**src/rtl/bidir_sw_pkg.sv**
```systemverilog
// rtl/bidir_sw_pkg.sv - shared types, constants and delay clamp for the bidirectional delay switch
//
// Purpose: state encoding, direction constants and the programmable-delay
// clamp used by bidir_delay_switch and its delay line.
// Ports: none (package).

package bidir_sw_pkg;

  typedef enum logic [2:0] {
    ST_OFF,
    ST_FWD_AC,
    ST_FWD_CA,
    ST_DRAIN,
    ST_TURN
  } sw_state_t;

  localparam logic DIR_AC = 1'b0;
  localparam logic DIR_CA = 1'b1;

  // A delay of 0 behaves as 1; anything beyond the line depth saturates.
  function automatic int clamp_dly(input int d, input int max_dly);
    if (d < 1) begin
      return 1;
    end else if (d > max_dly) begin
      return max_dly;
    end else begin
      return d;
    end
  endfunction

endpackage

```
**src/rtl/sw_delay_line.sv**
```systemverilog
// rtl/sw_delay_line.sv - shift register of {valid, data} stages with a selectable tap
//
// Purpose: fixed-depth delay line shared by both switch directions.
// Ports:
//   clk, rst_n          clock, asynchronous active-low reset
//   flush               clear valid of every stage past the input stage
//   in_valid, in_data   sample entering stage 0 on every rising edge
//   tap                 stage index presented on tap_valid/tap_data
//   tap_valid, tap_data selected stage contents
//   any_valid           some stage at or below the tap still holds a sample

module sw_delay_line #(
  parameter int WIDTH = 8,
  parameter int DEPTH = 16,
  parameter int TW    = 4
) (
  input  logic             clk,
  input  logic             rst_n,
  input  logic             flush,
  input  logic             in_valid,
  input  logic [WIDTH-1:0] in_data,
  input  logic [TW-1:0]    tap,
  output logic             tap_valid,
  output logic [WIDTH-1:0] tap_data,
  output logic             any_valid
);

  logic [DEPTH-1:0] valid_q;
  logic [WIDTH-1:0] data_q [DEPTH];

  // Stage 0 always takes the input, so a flush on the same edge as a new
  // sample still admits that sample while discarding everything older.
  always_ff @(posedge clk or negedge rst_n) begin
    if (!rst_n) begin
      valid_q <= '0;
      for (int i = 0; i < DEPTH; i++) begin
        data_q[i] <= '0;
      end
    end else begin
      valid_q[0] <= in_valid;
      data_q[0]  <= in_data;
      for (int i = 1; i < DEPTH; i++) begin
        valid_q[i] <= flush ? 1'b0 : valid_q[i-1];
        data_q[i]  <= data_q[i-1];
      end
    end
  end

  assign tap_valid = valid_q[tap];
  assign tap_data  = data_q[tap];

  // Stages beyond the tap never reach an output, so they do not hold off drain.
  always_comb begin
    any_valid = 1'b0;
    for (int i = 0; i < DEPTH; i++) begin
      if (valid_q[i] && (i <= int'(tap))) begin
        any_valid = 1'b1;
      end
    end
  end

endmodule

```
**src/rtl/bidir_delay_switch.sv**
```systemverilog
// rtl/bidir_delay_switch.sv - clocked bidirectional switch with programmable delay and turnaround
//
// Purpose: connects ports A and C through one shared delay line, with
// run-time direction, drain/turnaround sequencing and contention detection.
// Ports:
//   clk, rst_n        clock, asynchronous active-low reset
//   en, dir, dly      enable, requested direction (0 A->C, 1 C->A), delay
//   a_i/a_o/a_oe      A-side pad input, drive value, drive enable
//   c_i/c_o/c_oe      C-side pad input, drive value, drive enable
//   busy              high while draining or turning around
//   contention        sticky flag: driven pad reads back a different value

module bidir_delay_switch
  import bidir_sw_pkg::*;
#(
  parameter int WIDTH    = 8,
  parameter int MAX_DLY  = 16,
  parameter int TURN_GAP = 2
) (
  input  logic                         clk,
  input  logic                         rst_n,
  input  logic                         en,
  input  logic                         dir,
  input  logic [$clog2(MAX_DLY+1)-1:0] dly,
  input  logic [WIDTH-1:0]             a_i,
  output logic [WIDTH-1:0]             a_o,
  output logic                         a_oe,
  input  logic [WIDTH-1:0]             c_i,
  output logic [WIDTH-1:0]             c_o,
  output logic                         c_oe,
  output logic                         busy,
  output logic                         contention
);

  localparam int DW = $clog2(MAX_DLY + 1);
  localparam int TW = (MAX_DLY > 1) ? $clog2(MAX_DLY) : 1;
  localparam int CW = (TURN_GAP > 1) ? $clog2(TURN_GAP) : 1;

  sw_state_t        state;
  logic             dir_q;
  logic [DW-1:0]    dly_q;
  logic [CW-1:0]    turn_cnt;

  logic             exit_req;
  logic             turn_done;
  logic             accept;
  logic             flush;
  logic             sel_dir;
  logic [WIDTH-1:0] src;
  logic [TW-1:0]    tap;
  logic             tap_valid;
  logic [WIDTH-1:0] tap_data;
  logic             any_valid;
  logic             route_a;
  logic             route_c;
  logic             cont_now;
  logic [DW-1:0]    dly_eff;
  sw_state_t        fwd_of_dir;

  assign exit_req   = !en || (dir != dir_q);
  assign turn_done  = (turn_cnt == '0);
  assign tap        = TW'(dly_q - DW'(1));
  assign dly_eff    = DW'(clamp_dly(32'(dly), MAX_DLY));
  assign fwd_of_dir = (dir == DIR_AC) ? ST_FWD_AC : ST_FWD_CA;

  // Outputs keep following the tap through DRAIN in the old direction.
  assign route_c = (state == ST_FWD_AC) || ((state == ST_DRAIN) && (dir_q == DIR_AC));
  assign route_a = (state == ST_FWD_CA) || ((state == ST_DRAIN) && (dir_q == DIR_CA));

  // Only a pad that has been driven for a full cycle is checked for readback.
  assign cont_now = (a_oe && (a_i != a_o)) || (c_oe && (c_i != c_o));

  // The edge that leaves OFF/TURN already captures the first sample of the new
  // direction, which makes the first oe rise exactly dly_eff edges later.
  always_comb begin
    sel_dir = dir_q;
    accept  = 1'b0;
    flush   = 1'b0;
    case (state)
      ST_OFF: begin
        flush   = 1'b1;
        sel_dir = dir;
        accept  = en;
      end
      ST_FWD_AC, ST_FWD_CA: begin
        accept = !exit_req;
      end
      ST_TURN: begin
        flush   = 1'b1;
        sel_dir = dir;
        accept  = en && turn_done;
      end
      default: begin
        accept = 1'b0;
      end
    endcase
    src = (sel_dir == DIR_AC) ? a_i : c_i;
  end

  sw_delay_line #(
    .WIDTH (WIDTH),
    .DEPTH (MAX_DLY),
    .TW    (TW)
  ) u_line (
    .clk       (clk),
    .rst_n     (rst_n),
    .flush     (flush),
    .in_valid  (accept),
    .in_data   (src),
    .tap       (tap),
    .tap_valid (tap_valid),
    .tap_data  (tap_data),
    .any_valid (any_valid)
  );

  always_ff @(posedge clk or negedge rst_n) begin
    if (!rst_n) begin
      state      <= ST_OFF;
      dir_q      <= DIR_AC;
      dly_q      <= DW'(1);
      turn_cnt   <= '0;
      a_o        <= '0;
      a_oe       <= 1'b0;
      c_o        <= '0;
      c_oe       <= 1'b0;
      busy       <= 1'b0;
      contention <= 1'b0;
    end else begin
      a_oe       <= route_a && tap_valid;
      a_o        <= (route_a && tap_valid) ? tap_data : '0;
      c_oe       <= route_c && tap_valid;
      c_o        <= (route_c && tap_valid) ? tap_data : '0;
      contention <= contention || cont_now;
      case (state)
        ST_OFF: begin
          if (en) begin
            dir_q <= dir;
            dly_q <= dly_eff;
            state <= fwd_of_dir;
          end
        end
        ST_FWD_AC, ST_FWD_CA: begin
          if (exit_req) begin
            state <= ST_DRAIN;
            busy  <= 1'b1;
          end
        end
        ST_DRAIN: begin
          if (!any_valid) begin
            state      <= ST_TURN;
            turn_cnt   <= CW'(TURN_GAP - 1);
            contention <= 1'b0;
          end
        end
        ST_TURN: begin
          if (turn_done) begin
            busy <= 1'b0;
            if (en) begin
              dir_q <= dir;
              dly_q <= dly_eff;
              state <= fwd_of_dir;
            end else begin
              state <= ST_OFF;
            end
          end else begin
            turn_cnt <= turn_cnt - CW'(1);
          end
        end
        default: begin
          state <= ST_OFF;
        end
      endcase
    end
  end

endmodule

```
**config.mk**
```make
export PLATFORM = asap7
export DESIGN_NAME = bidir_delay_switch
export DESIGN_NICKNAME = d
export VERILOG_FILES = /design/src/rtl/bidir_sw_pkg.sv /design/src/rtl/sw_delay_line.sv /design/src/rtl/bidir_delay_switch.sv
export SDC_FILE = /design/constraint.sdc
export NUM_CORES = 1
export LEC_CHECK = 0
export ABC_AREA = 1
export ABC_CLOCK_PERIOD_IN_PS = 445
export BUFFER_PORTS_ARGS = -buffer_cell BUFx4_ASAP7_75t_R
export CAP_MARGIN = 10
export CORE_ASPECT_RATIO = 1.4
export CORE_UTILIZATION = 55
export CORNER = WC
export CTS_CLUSTER_DIAMETER = 10
export DETAILED_ROUTE_END_ITERATION = 7
export HOLD_SLACK_MARGIN = 8.0
export PLACE_DENSITY = 0.85
export RECOVER_POWER = 100
export SKIP_CTS_REPAIR_TIMING = 1
export SYNTH_ARGS = -nofsm -noshare
export SYNTH_HDL_FRONTEND = slang
export SYNTH_SLANG_ARGS = --single-unit
```
**constraint.sdc**
```tcl
# times in ps, capacitances in fF
create_clock -name clk -period 445 [get_ports clk]
set_clock_uncertainty 10 [all_clocks]
set_input_delay 22.25 -clock clk [delete_from_list [all_inputs] [get_ports clk]]
set_output_delay 22.25 -clock clk [all_outputs]
set_load 5 [all_outputs]
```
==> impl_metrics.json, run 1 <==
{
  "finalPower_mw": 1.90,
  "dieArea_um2": 264,
  "first_global_vias": 6718,
  "power_frac_comb_pct": 47.8,
  "timing.rr.start": "dly_q[1]",
  "fin_crit_sh_pct": 105,
  "swShare_pct": 40.0,
  "ff2ff_setup_slack_ps": -21,
  "fin_crit_ps": 466,
  "worstMarginPinSlew_ps": 575,
  "io_buffers": 44,
  "final_common_cell": "INVx1",
  "grt_usage_pct": 10.3,
  "max-cap-violations": 0,
  "cp-start-kind": "flop",
  "min-delay-path-class": "input port to flop",
  "dp_hpwl_mm": 1.57,
  "cts.sink_count": 173,
  "finalWeightedCongestion": 0.567,
  "cp-startpoint": "dly_q[1]",
  "synth_warnings": 1,
  "final.setup.worst_slack_ps": -21.2,
  "routed-via-count": 7866,
  "slew_viol_final": 88,
  "numCtsBuffers": 17,
  "grt_pass1_wl_mm": 3.41,
  "clockPowerShare_pct": 15.7,
  "avgSynthCellArea_um2": 0.156,
  "row_count": 61,
  "status": "finished with violations",
  "clk_pin_slew_worst_paths_ps": 26,
  "p_sw_uw": 759,
  "ir_worst_vdd_mv": 5.38,
  "core_um2": 197,
  "post_synth_num_cell_types": 33,
  "hp-start": "en",
  "cts-root-buf": "BUFx4",
  "die_width_um": 14.0,
  "antenna_cells": 0,
  "end_kind": "flop",
  "seq_power_share_pct": 36.5,
  "place_ws_ps": -13.8,
  "io_pins": 45,
  "intPower_mw": 1.14,
  "power_leakage_nw": 1270,
  "crit_arrival_ps": 551,
  "synth-seq-cells": 173,
  "power_per_cell_area_nw_per_um2": 13400,
  "setup_viol_count_final": 24,
  "gr-total-overflow": 0,
  "die_h_um": 18.8,
  "crit_required_ps": 530,
  "routed_wl_mm": 2.55,
  "drc": 0,
  "grt_max_degree": 91,
  "htree_levels": 4,
  "cp_max_fo": 15,
  "first_pass_iters": 4,
  "netlist_instances": 713,
  "synth_area_um2": 111,
  "layout-drive-gt1-share_pct": 27.6,
  "grt_setup_unrepaired": "true",
  "initial_utilization_pct": 56.5,
  "fmax_ghz": 2.14,
  "final_cell_mix": "INVx1, DFFASRHQNx1, TIEHIx1, BUFx2, NOR2x1",
  "fin_nets": 1085,
  "vias_per_cell": 6.58,
  "antenna_left": 0,
  "syn2layout_area_growth_pct": 27.3,
  "insertion_delay_ps": 128,
  "seq_area_frac_synth_pct": 59.1,
  "max_slew_margin_pct": -79.8,
  "path_class": "flop to flop",
  "cts_buffer_depth": 2,
  "cts_tree": "built",
  "hold_viol_final": 0,
  "dr.first_iter.drc_count": 202,
  "violations": "slew limit, setup timing",
  "detail_route.wl_per_cell_um": 2.14
}
-- state kept, by name (all words and copies together), names as in the netlist --
register and count:
a_o 8, a_oe 1, busy 1, c_o 8, c_oe 1, contention 1
dir_q 1, dly_q 4, state 3, turn_cnt 1, u_line.data_q 128, u_line.valid_q 16
-- layer usage --
layer / up-vias / global-route usage (%) / wire length (um)
M7: - / 0 / 0
M6: 0 / 0 / 0
M5: 0 / 2.59 / 58
M4: 50 / 2.39 / 355
M3: 749 / 22.7 / 1430
M2: 4335 / 22.6 / 713
M1: 2732 / - / -
-- stage by stage --
| stage | util (%) | TNS (ps) | cells | hold WS [ps] | cell area [um^2] |
|---|---|---|---|---|---|
| global route | 71.9 | -632 | 1195 | 14.2 | 141 |
| floorplan | - | -5.97 | 885 | -30.6 | 119 |
| detailed placement | 65.6 | -91.3 | 1070 | 49.0 | 129 |
| CTS | 68.4 | -264 | 1102 | -91.6 | 134 |
| global placement | 65.6 | -34.0 | 1070 | 48.3 | 129 |
| finish | 71.9 | -372 | 1195 | 13.1 | 141 |
-- worst max-delay path, cell delays in order, from the launching register on --
cell and delay, ps:
DFFASRHQNx1 101, BUFx2 54, XOR2x2 68, BUFx6f 40
OA211x2 49, OAI21x1 16, AO21x1 33, AND2x2 35
NOR2x1 20
-- synth_stat cells --
cell	n	area share, %
AOI221x1	1	0.18
AO21x1	34	2.7
DFFASRHQNx1	173	59
AOI211x1	1	0.16
BUFx6f	3	0.39
AO221x1	1	0.13
OR2x2	1	0.079
NAND3x1	1	0.14
NAND2x2	1	0.13
NOR3x1	4	0.58
AOI21x1	26	2.7
AND4x1	1	0.092
TIEHIx1	1	0.039
OAI21x1	27	2.8
OA211x2	17	1.8
NAND2x1	35	2.8
AOI22x1	4	0.53
XNOR2x2	1	0.14
NOR2x1	53	4.2
AO22x1	29	3.4
OA21x2	15	1.4
INVx2	5	0.26
NAND3x2	1	0.26
INVx1	183	7.2
AO32x1	6	0.63
BUFx4f	1	0.11
OR3x1	7	0.55
XOR2x2	15	2.2
OAI22x1	8	1.1
BUFx3	3	0.24
AND3x1	14	1.1
AND2x2	24	1.9
BUFx2	17	1.1
-- final timing paths --
path | to | cells after the start
min in group asynchronous | u_line.data_q[4] | 6
max in group asynchronous | dly_q[0] | 6
min | state[1] | 6
max reg2reg | c_o[6] | 8
max | c_o[6] | 8
min reg2reg | u_line.data_q[18] | 1
-- logic make-up (layout without fill, tap and decap cells) --
logic type	Yosys count	in the layout	synth area share [%]
buffers and inverters	212	399	9.32
flip-flops	173	173	59.1
AO/OA/AOI/OAI	169	169	17.5
AND/OR/NAND/NOR	142	143	11.8
XOR/XNOR	16	16	2.31
other	1	173	0.0394
-- power by group through the flow --
stage               clock network, mW  logic, mW  registers (mW)
global route                    0.308      0.939           0.701
floorplan                           0      0.673           0.680
global placement                    0      0.831           0.693
finish                          0.298      0.908           0.694
CTS                             0.296      0.846           0.689
detailed placement                  0      0.840           0.695
-- area by class of cell --
cell class / count / area (um^2)
flip-flops and latches: 173 / 65.6
fillers: 706 / 55.2
multi-input cells: 328 / 35.3
repair buffers: 179 / 15.5
inverters: 188 / 8.37
tie cells: 173 / 7.57
clock buffers: 19 / 3.78
well taps: 122 / 3.56
clock inverters: 13 / 1.69
No activity file was read; power rests on OpenSTA's default activity.
==> run 2: changes to the inputs <==
Settings changed: CELL_PAD_IN_SITES_DETAIL_PLACEMENT set to 1, CELL_PAD_IN_SITES_GLOBAL_PLACEMENT set to 1, CORE_UTILIZATION 55 to 46, GPL_TIMING_DRIVEN set to 0.
==> run 2 against run 1 <==
Wire length rose by 21%. Critical path type unchanged. Global-route usage decreased by 1.0 points. The flow still finishes with violations (slew limit, setup timing). Register-to-register slack worse by 29 ps. Sequential power about the same. Non-clock buffer count increased by 2. Final cell count up 1.0%.
==> impl_metrics.json, run 2 (same netlist as run 1, synthesis figures left out) <==
{
  "status": "finished with violations",
  "violations": "slew limit, setup timing",
  "fin_nets": 1086,
  "cts-root-buf": "BUFx4",
  "setup_viol_count_final": 33,
  "htree_levels": 4,
  "tns_ps": -1045,
  "end_kind": "flop",
  "io_buffers": 44,
  "wl_m2_um": 950,
  "min-delay-path-class": "input port to flop",
  "worstMarginPinSlew_ps": 330,
  "route.m4.wl_um": 303,
  "dr.first_iter.drc_count": 193,
  "grt_setup_unrepaired": "true",
  "multiInputGateArea_um2": 35.7,
  "routed-wl-m3_mm": 1.75,
  "finalPower_mw": 1.98,
  "hold_viol_final": 0,
  "insertion_delay_ps": 130,
  "largest-register": "u_line.data_q",
  "finalWeightedCongestion": 0.541,
  "initial_utilization_pct": 47.0,
  "first_pass_iters": 4,
  "io_pins": 45,
  "postPlaceCellArea_um2": 128,
  "first_global_vias": 6814,
  "routed_wl_mm": 3.08,
  "grt_max_degree": 72,
  "place_ws_ps": -103,
  "cp-start-kind": "flop",
  "crit_arrival_ps": 577,
  "cts.sink_count": 173,
  "final.setup.worst_slack_ps": -50.0,
  "clk_pin_slew_worst_paths_ps": 25,
  "row_count": 67,
  "final_cell_mix": "INVx1, DFFASRHQNx1, TIEHIx1, BUFx2, NOR2x1",
  "top_layer": "M6",
  "cts_tree": "built",
  "largestRegisters": "u_line.data_q x128, u_line.valid_q x16",
  "fill_cells": 1626,
  "syn2layout_area_growth_pct": 28.8,
  "cp_max_fo": 10,
  "grt_usage_pct": 9.29,
  "max-cap-violations": 0,
  "max_slew_margin_pct": -3.04,
  "final_common_cell": "INVx1",
  "crit_chain": "BUFx6f > NAND3x2 > BUFx6f > NAND2x2 > INVx2 > BUFx6f > BUFx12f > OAI21x1 > AOI21x1 > NOR2x1 > NOR2x1",
  "numCtsBuffers": 17,
  "dieArea_um2": 308,
  "antenna_left": 0,
  "vias_per_cell": 6.79,
  "cts_buffer_depth": 2,
  "slew_viol_final": 71,
  "slowest_delay_ps": 96,
  "final_cell_area_um2": 143,
  "dp_hpwl_mm": 1.63,
  "power_leakage_nw": 1300,
  "die_width_um": 15.1,
  "grt_pass1_wl_mm": 3.55,
  "ff_latch_area_um2": 65.6,
  "path_class": "flop to flop",
  "gr-total-overflow": 0,
  "cpMaxStageDelayCell": "DFFASRHQNx1",
  "core_um2": 236,
  "power_per_cell_area_nw_per_um2": 13800,
  "fmax_ghz": 2.02,
  "detail_route.wl_per_cell_um": 2.55,
  "fin_crit_sh_pct": 111,
  "routed-via-count": 8199,
  "crit_required_ps": 527,
  "largest_reg_flops": 128,
  "antenna_cells": 0,
  "ir_worst_vdd_mv": 3.77,
  "post-route-util_pct": 60.5,
  "die_h_um": 20.4,
  "critPathMostFrequentCell": "BUFx6f",
  "layout-drive-gt1-share_pct": 28.5,
  "fin_crit_ps": 495,
  "drc": 0
}
## run 2: path summary, 6_finish.rpt
check                                   from                  to  slack (ps)  cells past startpoint
setup / recovery                    dly_q[1]              a_o[4]         -50                     11
hold / removal                        a_i[3]  u_line.data_q[123]          17                      6
setup reg to reg                    dly_q[1]              a_o[4]         -50                     11
hold reg to reg            u_line.data_q[33]   u_line.data_q[25]          55                      1
max in group asynchronous              rst_n   u_line.data_q[28]          21                      9
min in group asynchronous              rst_n            dly_q[2]          67                      7
## run 2: cell type report
cell class | count | share of cell area (%)
Clock buffer | 20 | 2.65
Tap cell | 134 | 2.73
Buffer | 23 | 2.10
Inverter | 188 | 5.89
Tie cell | 173 | 5.29
Clock inverter | 11 | 0.877
Multi-Input combinational cell | 327 | 25.0
Sequential cell | 173 | 45.9
Timing Repair Buffer | 158 | 9.63
## run 2: critical path, delay by kind of cell, from the launching register on
family | cells | cell delay [ps]
AND/OR/NAND/NOR | 4 | 121
AO/OA/AOI/OAI | 2 | 49
buffers and inverters | 5 | 172
flip-flops | 1 | 96
## run 2: metal layers
layer / global-route usage [%] / up-vias
M7: 0 / -
M6: 0 / 0
M5: 2.28 / 2
M4: 2.24 / 55
M3: 20.9 / 677
M2: 19.6 / 4735
M1: - / 2730
## run 2: where the power goes
group          switching [mW]  internal, mW  total, mW  leakage, nW
clock                   0.144         0.148      0.293         94.5
combinational           0.569         0.420      0.990          806
sequential             0.0951         0.602      0.697          402
total                   0.809          1.17       1.98         1300
## run 2: through the flow
stage,hold WS (ps),std cells
2_1_floorplan,-30.6,885
3_3_place_gp,60.0,1063
3_5_place_dp,26.2,1065
4_1_cts,-113,1096
5_1_grt,11.7,1207
6_report,17.3,1207
==> run 3: changes to the inputs <==
Settings changed: CAP_MARGIN 10 to 25, SYNTH_HIERARCHICAL set to 1, SYNTH_MINIMUM_KEEP_SIZE set to 0.
==> run 3 against run 2 <==
The flow still finishes with violations (slew limit, setup timing). Global-route usage shrank 0.29 points. Register-to-register slack lost 87 ps. Final cell count grew 8.0%.
==> impl_metrics.json, run 3 <==
{
  "worstReg2RegEnd": "a_o[4]",
  "synth_warnings": 33,
  "largestRegisters": "u_line/data_q x128, u_line/valid_q x16",
  "cp-start-kind": "flop",
  "yosys-top-cells-count": "DFFASRHQNx1, INVx1, NOR2x1, OAI21x1, AOI21x1",
  "power_per_cell_area_nw_per_um2": 13200,
  "setup_viol_count_final": 23,
  "avgSynthCellArea_um2": 0.154,
  "initial_utilization_pct": 46.6,
  "crit_required_ps": 532,
  "cpMaxStageDelayCell": "DFFASRHQNx1",
  "seq_power_share_pct": 33.7,
  "numCtsBuffers": 17,
  "fin_crit_sh_pct": 131,
  "slowest_delay_ps": 123,
  "swShare_pct": 44.3,
  "largest-register": "u_line/data_q",
  "min-delay-path-class": "input port to flop",
  "postPlaceCellArea_um2": 140,
  "gr-total-overflow": 0,
  "status": "finished with violations",
  "synth_top_area_share_pct": 53.4,
  "vias_per_cell": 6.42,
  "clockPowerShare_pct": 14.8,
  "hp-start": "a_i[4]",
  "cts-root-buf": "BUFx4",
  "final.setup.worst_slack_ps": -137,
  "synthArstFlopShare_pct": 100,
  "routed_wl_mm": 3.04,
  "timing.rr.start": "dly_q[0]",
  "intPower_mw": 1.15,
  "hold_viol_final": 0,
  "yosysMostFrequentCell": "DFFASRHQNx1",
  "power_leakage_nw": 1490,
  "first_pass_iters": 4,
  "finalWeightedCongestion": 0.556,
  "max_slew_margin_pct": -26.2,
  "rr_worst_depth": 12,
  "antenna_left": 0,
  "core_um2": 264,
  "fin_cells": 1304,
  "slew_viol_final": 112,
  "dr.first_iter.drc_count": 254,
  "end_kind": "flop",
  "antenna_cells": 0,
  "htree_levels": 4,
  "cp-startpoint": "dly_q[0]",
  "first_global_vias": 7254,
  "max-cap-violations": 0,
  "synth-seq-cells": 173,
  "fin_crit_ps": 582,
  "layout-drive-gt1-share_pct": 26.3,
  "post_synth_num_cell_types": 34,
  "p_sw_uw": 914,
  "hold-worst-slack_ps": 22.9,
  "critPathBufInv": 4,
  "path_class": "flop to flop",
  "dieArea_um2": 337,
  "drc": 0,
  "insertion_delay_ps": 130,
  "die_width_um": 15.8,
  "dp_hpwl_mm": 1.73,
  "cts_tree": "built",
  "clk_pin_slew_worst_paths_ps": 28,
  "violations": "slew limit, setup timing",
  "crit_arrival_ps": 669,
  "synthFlopType": "DFFASRHQNx1",
  "worstMarginPinSlew_ps": 404,
  "min_to": "contention",
  "seq_area_frac_synth_pct": 53.4,
  "cts_buffer_depth": 2,
  "fmax_ghz": 1.72,
  "die_h_um": 21.3,
  "hold_depth": 7,
  "crit_chain": "XNOR2x2 > BUFx6f > BUFx12f > BUFx12f > OAI21x1 > AOI21x1 > NOR2x1 > NAND2x2 > NAND2x2 > AOI211x1 > BUFx3 > AND2x2",
  "grt_pass1_wl_mm": 3.78,
  "io_buffers": 44,
  "cts.sink_count": 173,
  "syn2layout_area_growth_pct": 26.8,
  "cp_max_fo": 10,
  "post-route-util_pct": 59.0,
  "power_frac_comb_pct": 51.5,
  "yosys.area.top_type": "DFFASRHQNx1",
  "final_cell_mix": "DFFASRHQNx1, TIEHIx1, INVx1, NOR2x1, BUFx2",
  "dp.cells": 1156,
  "ir_worst_vdd_mv": 4.19,
  "yosys-top-cells-area": "DFFASRHQNx1, NOR2x1, OAI21x1, AOI21x1, INVx1",
  "row_count": 71,
  "netlist_instances": 797,
  "final_cell_area_um2": 156,
  "grt_setup_unrepaired": "true",
  "detail_route.wl_per_cell_um": 2.33,
  "cp_top_family": "buffers and inverters",
  "io_pins": 45,
  "ff2ff_setup_slack_ps": -137,
  "largest_reg_flops": 128,
  "synth_area_um2": 123,
  "grt_usage_pct": 9.00,
  "fin_nets": 1174,
  "routed-via-count": 8373,
  "grt_max_degree": 68
}
[run 3: worst max path at each step]
| stage | endpoint | slack, ps | cells past startpoint |
|---|---|---|---|
| after floorplan | state[0] | -95 | 14 |
| after global placement | c_o[3] | -148 | 12 |
| after detailed placement | c_o[2] | -145 | 12 |
| after CTS | c_o[2] | -156 | 12 |
| after global routing | a_o[4] | -152 | 13 |
| final | a_o[4] | -137 | 12 |
[run 3: power by group through the flow]
stage	clock, mW	sequential [mW]	combinational [mW]
finish	0.305	0.695	1.06
global route	0.317	0.704	1.11
CTS	0.305	0.689	0.930
detailed placement	0	0.695	0.925
global placement	0	0.693	0.912
floorplan	0	0.679	0.786
[run 3: routing by layer]
metal	vias to the layer above	global-route usage [%]	wire length, um
M5	0	2.05	46
M3	494	20.5	1780
M1	2931	-	-
M2	4910	18.5	979
M7	-	0	0
M6	0	0	0
M4	38	2.46	239
[run 3: logic make-up (layout without fill, tap and decap cells)]
logic type | after synthesis | in the layout | share of synthesized area (%)
simple gates | 204 | 204 | 15.6
other cells | 2 | 173 | 0.0712
buf+inv | 208 | 402 | 10.5
xor+xnor | 20 | 20 | 2.61
compound gates | 190 | 190 | 17.8
flops | 173 | 173 | 53.4
[run 3: per-stage QoR]
| step | power, mW | setup slack, ps | TNS (ps) |
|---|---|---|---|
| 6_report | 2.06 | -137 | -2821 |
| 5_1_grt | 2.13 | -152 | -3197 |
| 4_1_cts | 1.92 | -156 | -3235 |
| 3_5_place_dp | 1.62 | -145 | -2972 |
| 3_3_place_gp | 1.60 | -148 | -3043 |
| 2_1_floorplan | 1.46 | -94.5 | -1902 |
[run 3: cell type report]
type / instances / area [um^2]
fillers: 1814 / 108
plain buffers: 35 / 6.62
clock buffers: 18 / 3.57
tie cells: 173 / 7.57
multi-input cells: 414 / 44.7
well taps: 142 / 4.14
clock inverters: 14 / 2.51
flip-flops and latches: 173 / 65.6
repair buffers: 162 / 13.3
inverters: 173 / 7.76
[run 3: worst register-to-register path: stages (launching register included)]
cell and delay [ps]:
DFFASRHQNx1 123, XNOR2x2 59, BUFx6f 39, BUFx12f 38, BUFx12f 32, OAI21x1 25
AOI21x1 26, NOR2x1 32, NAND2x2 26, NAND2x2 18, AOI211x1 34, BUFx3 50
AND2x2 37
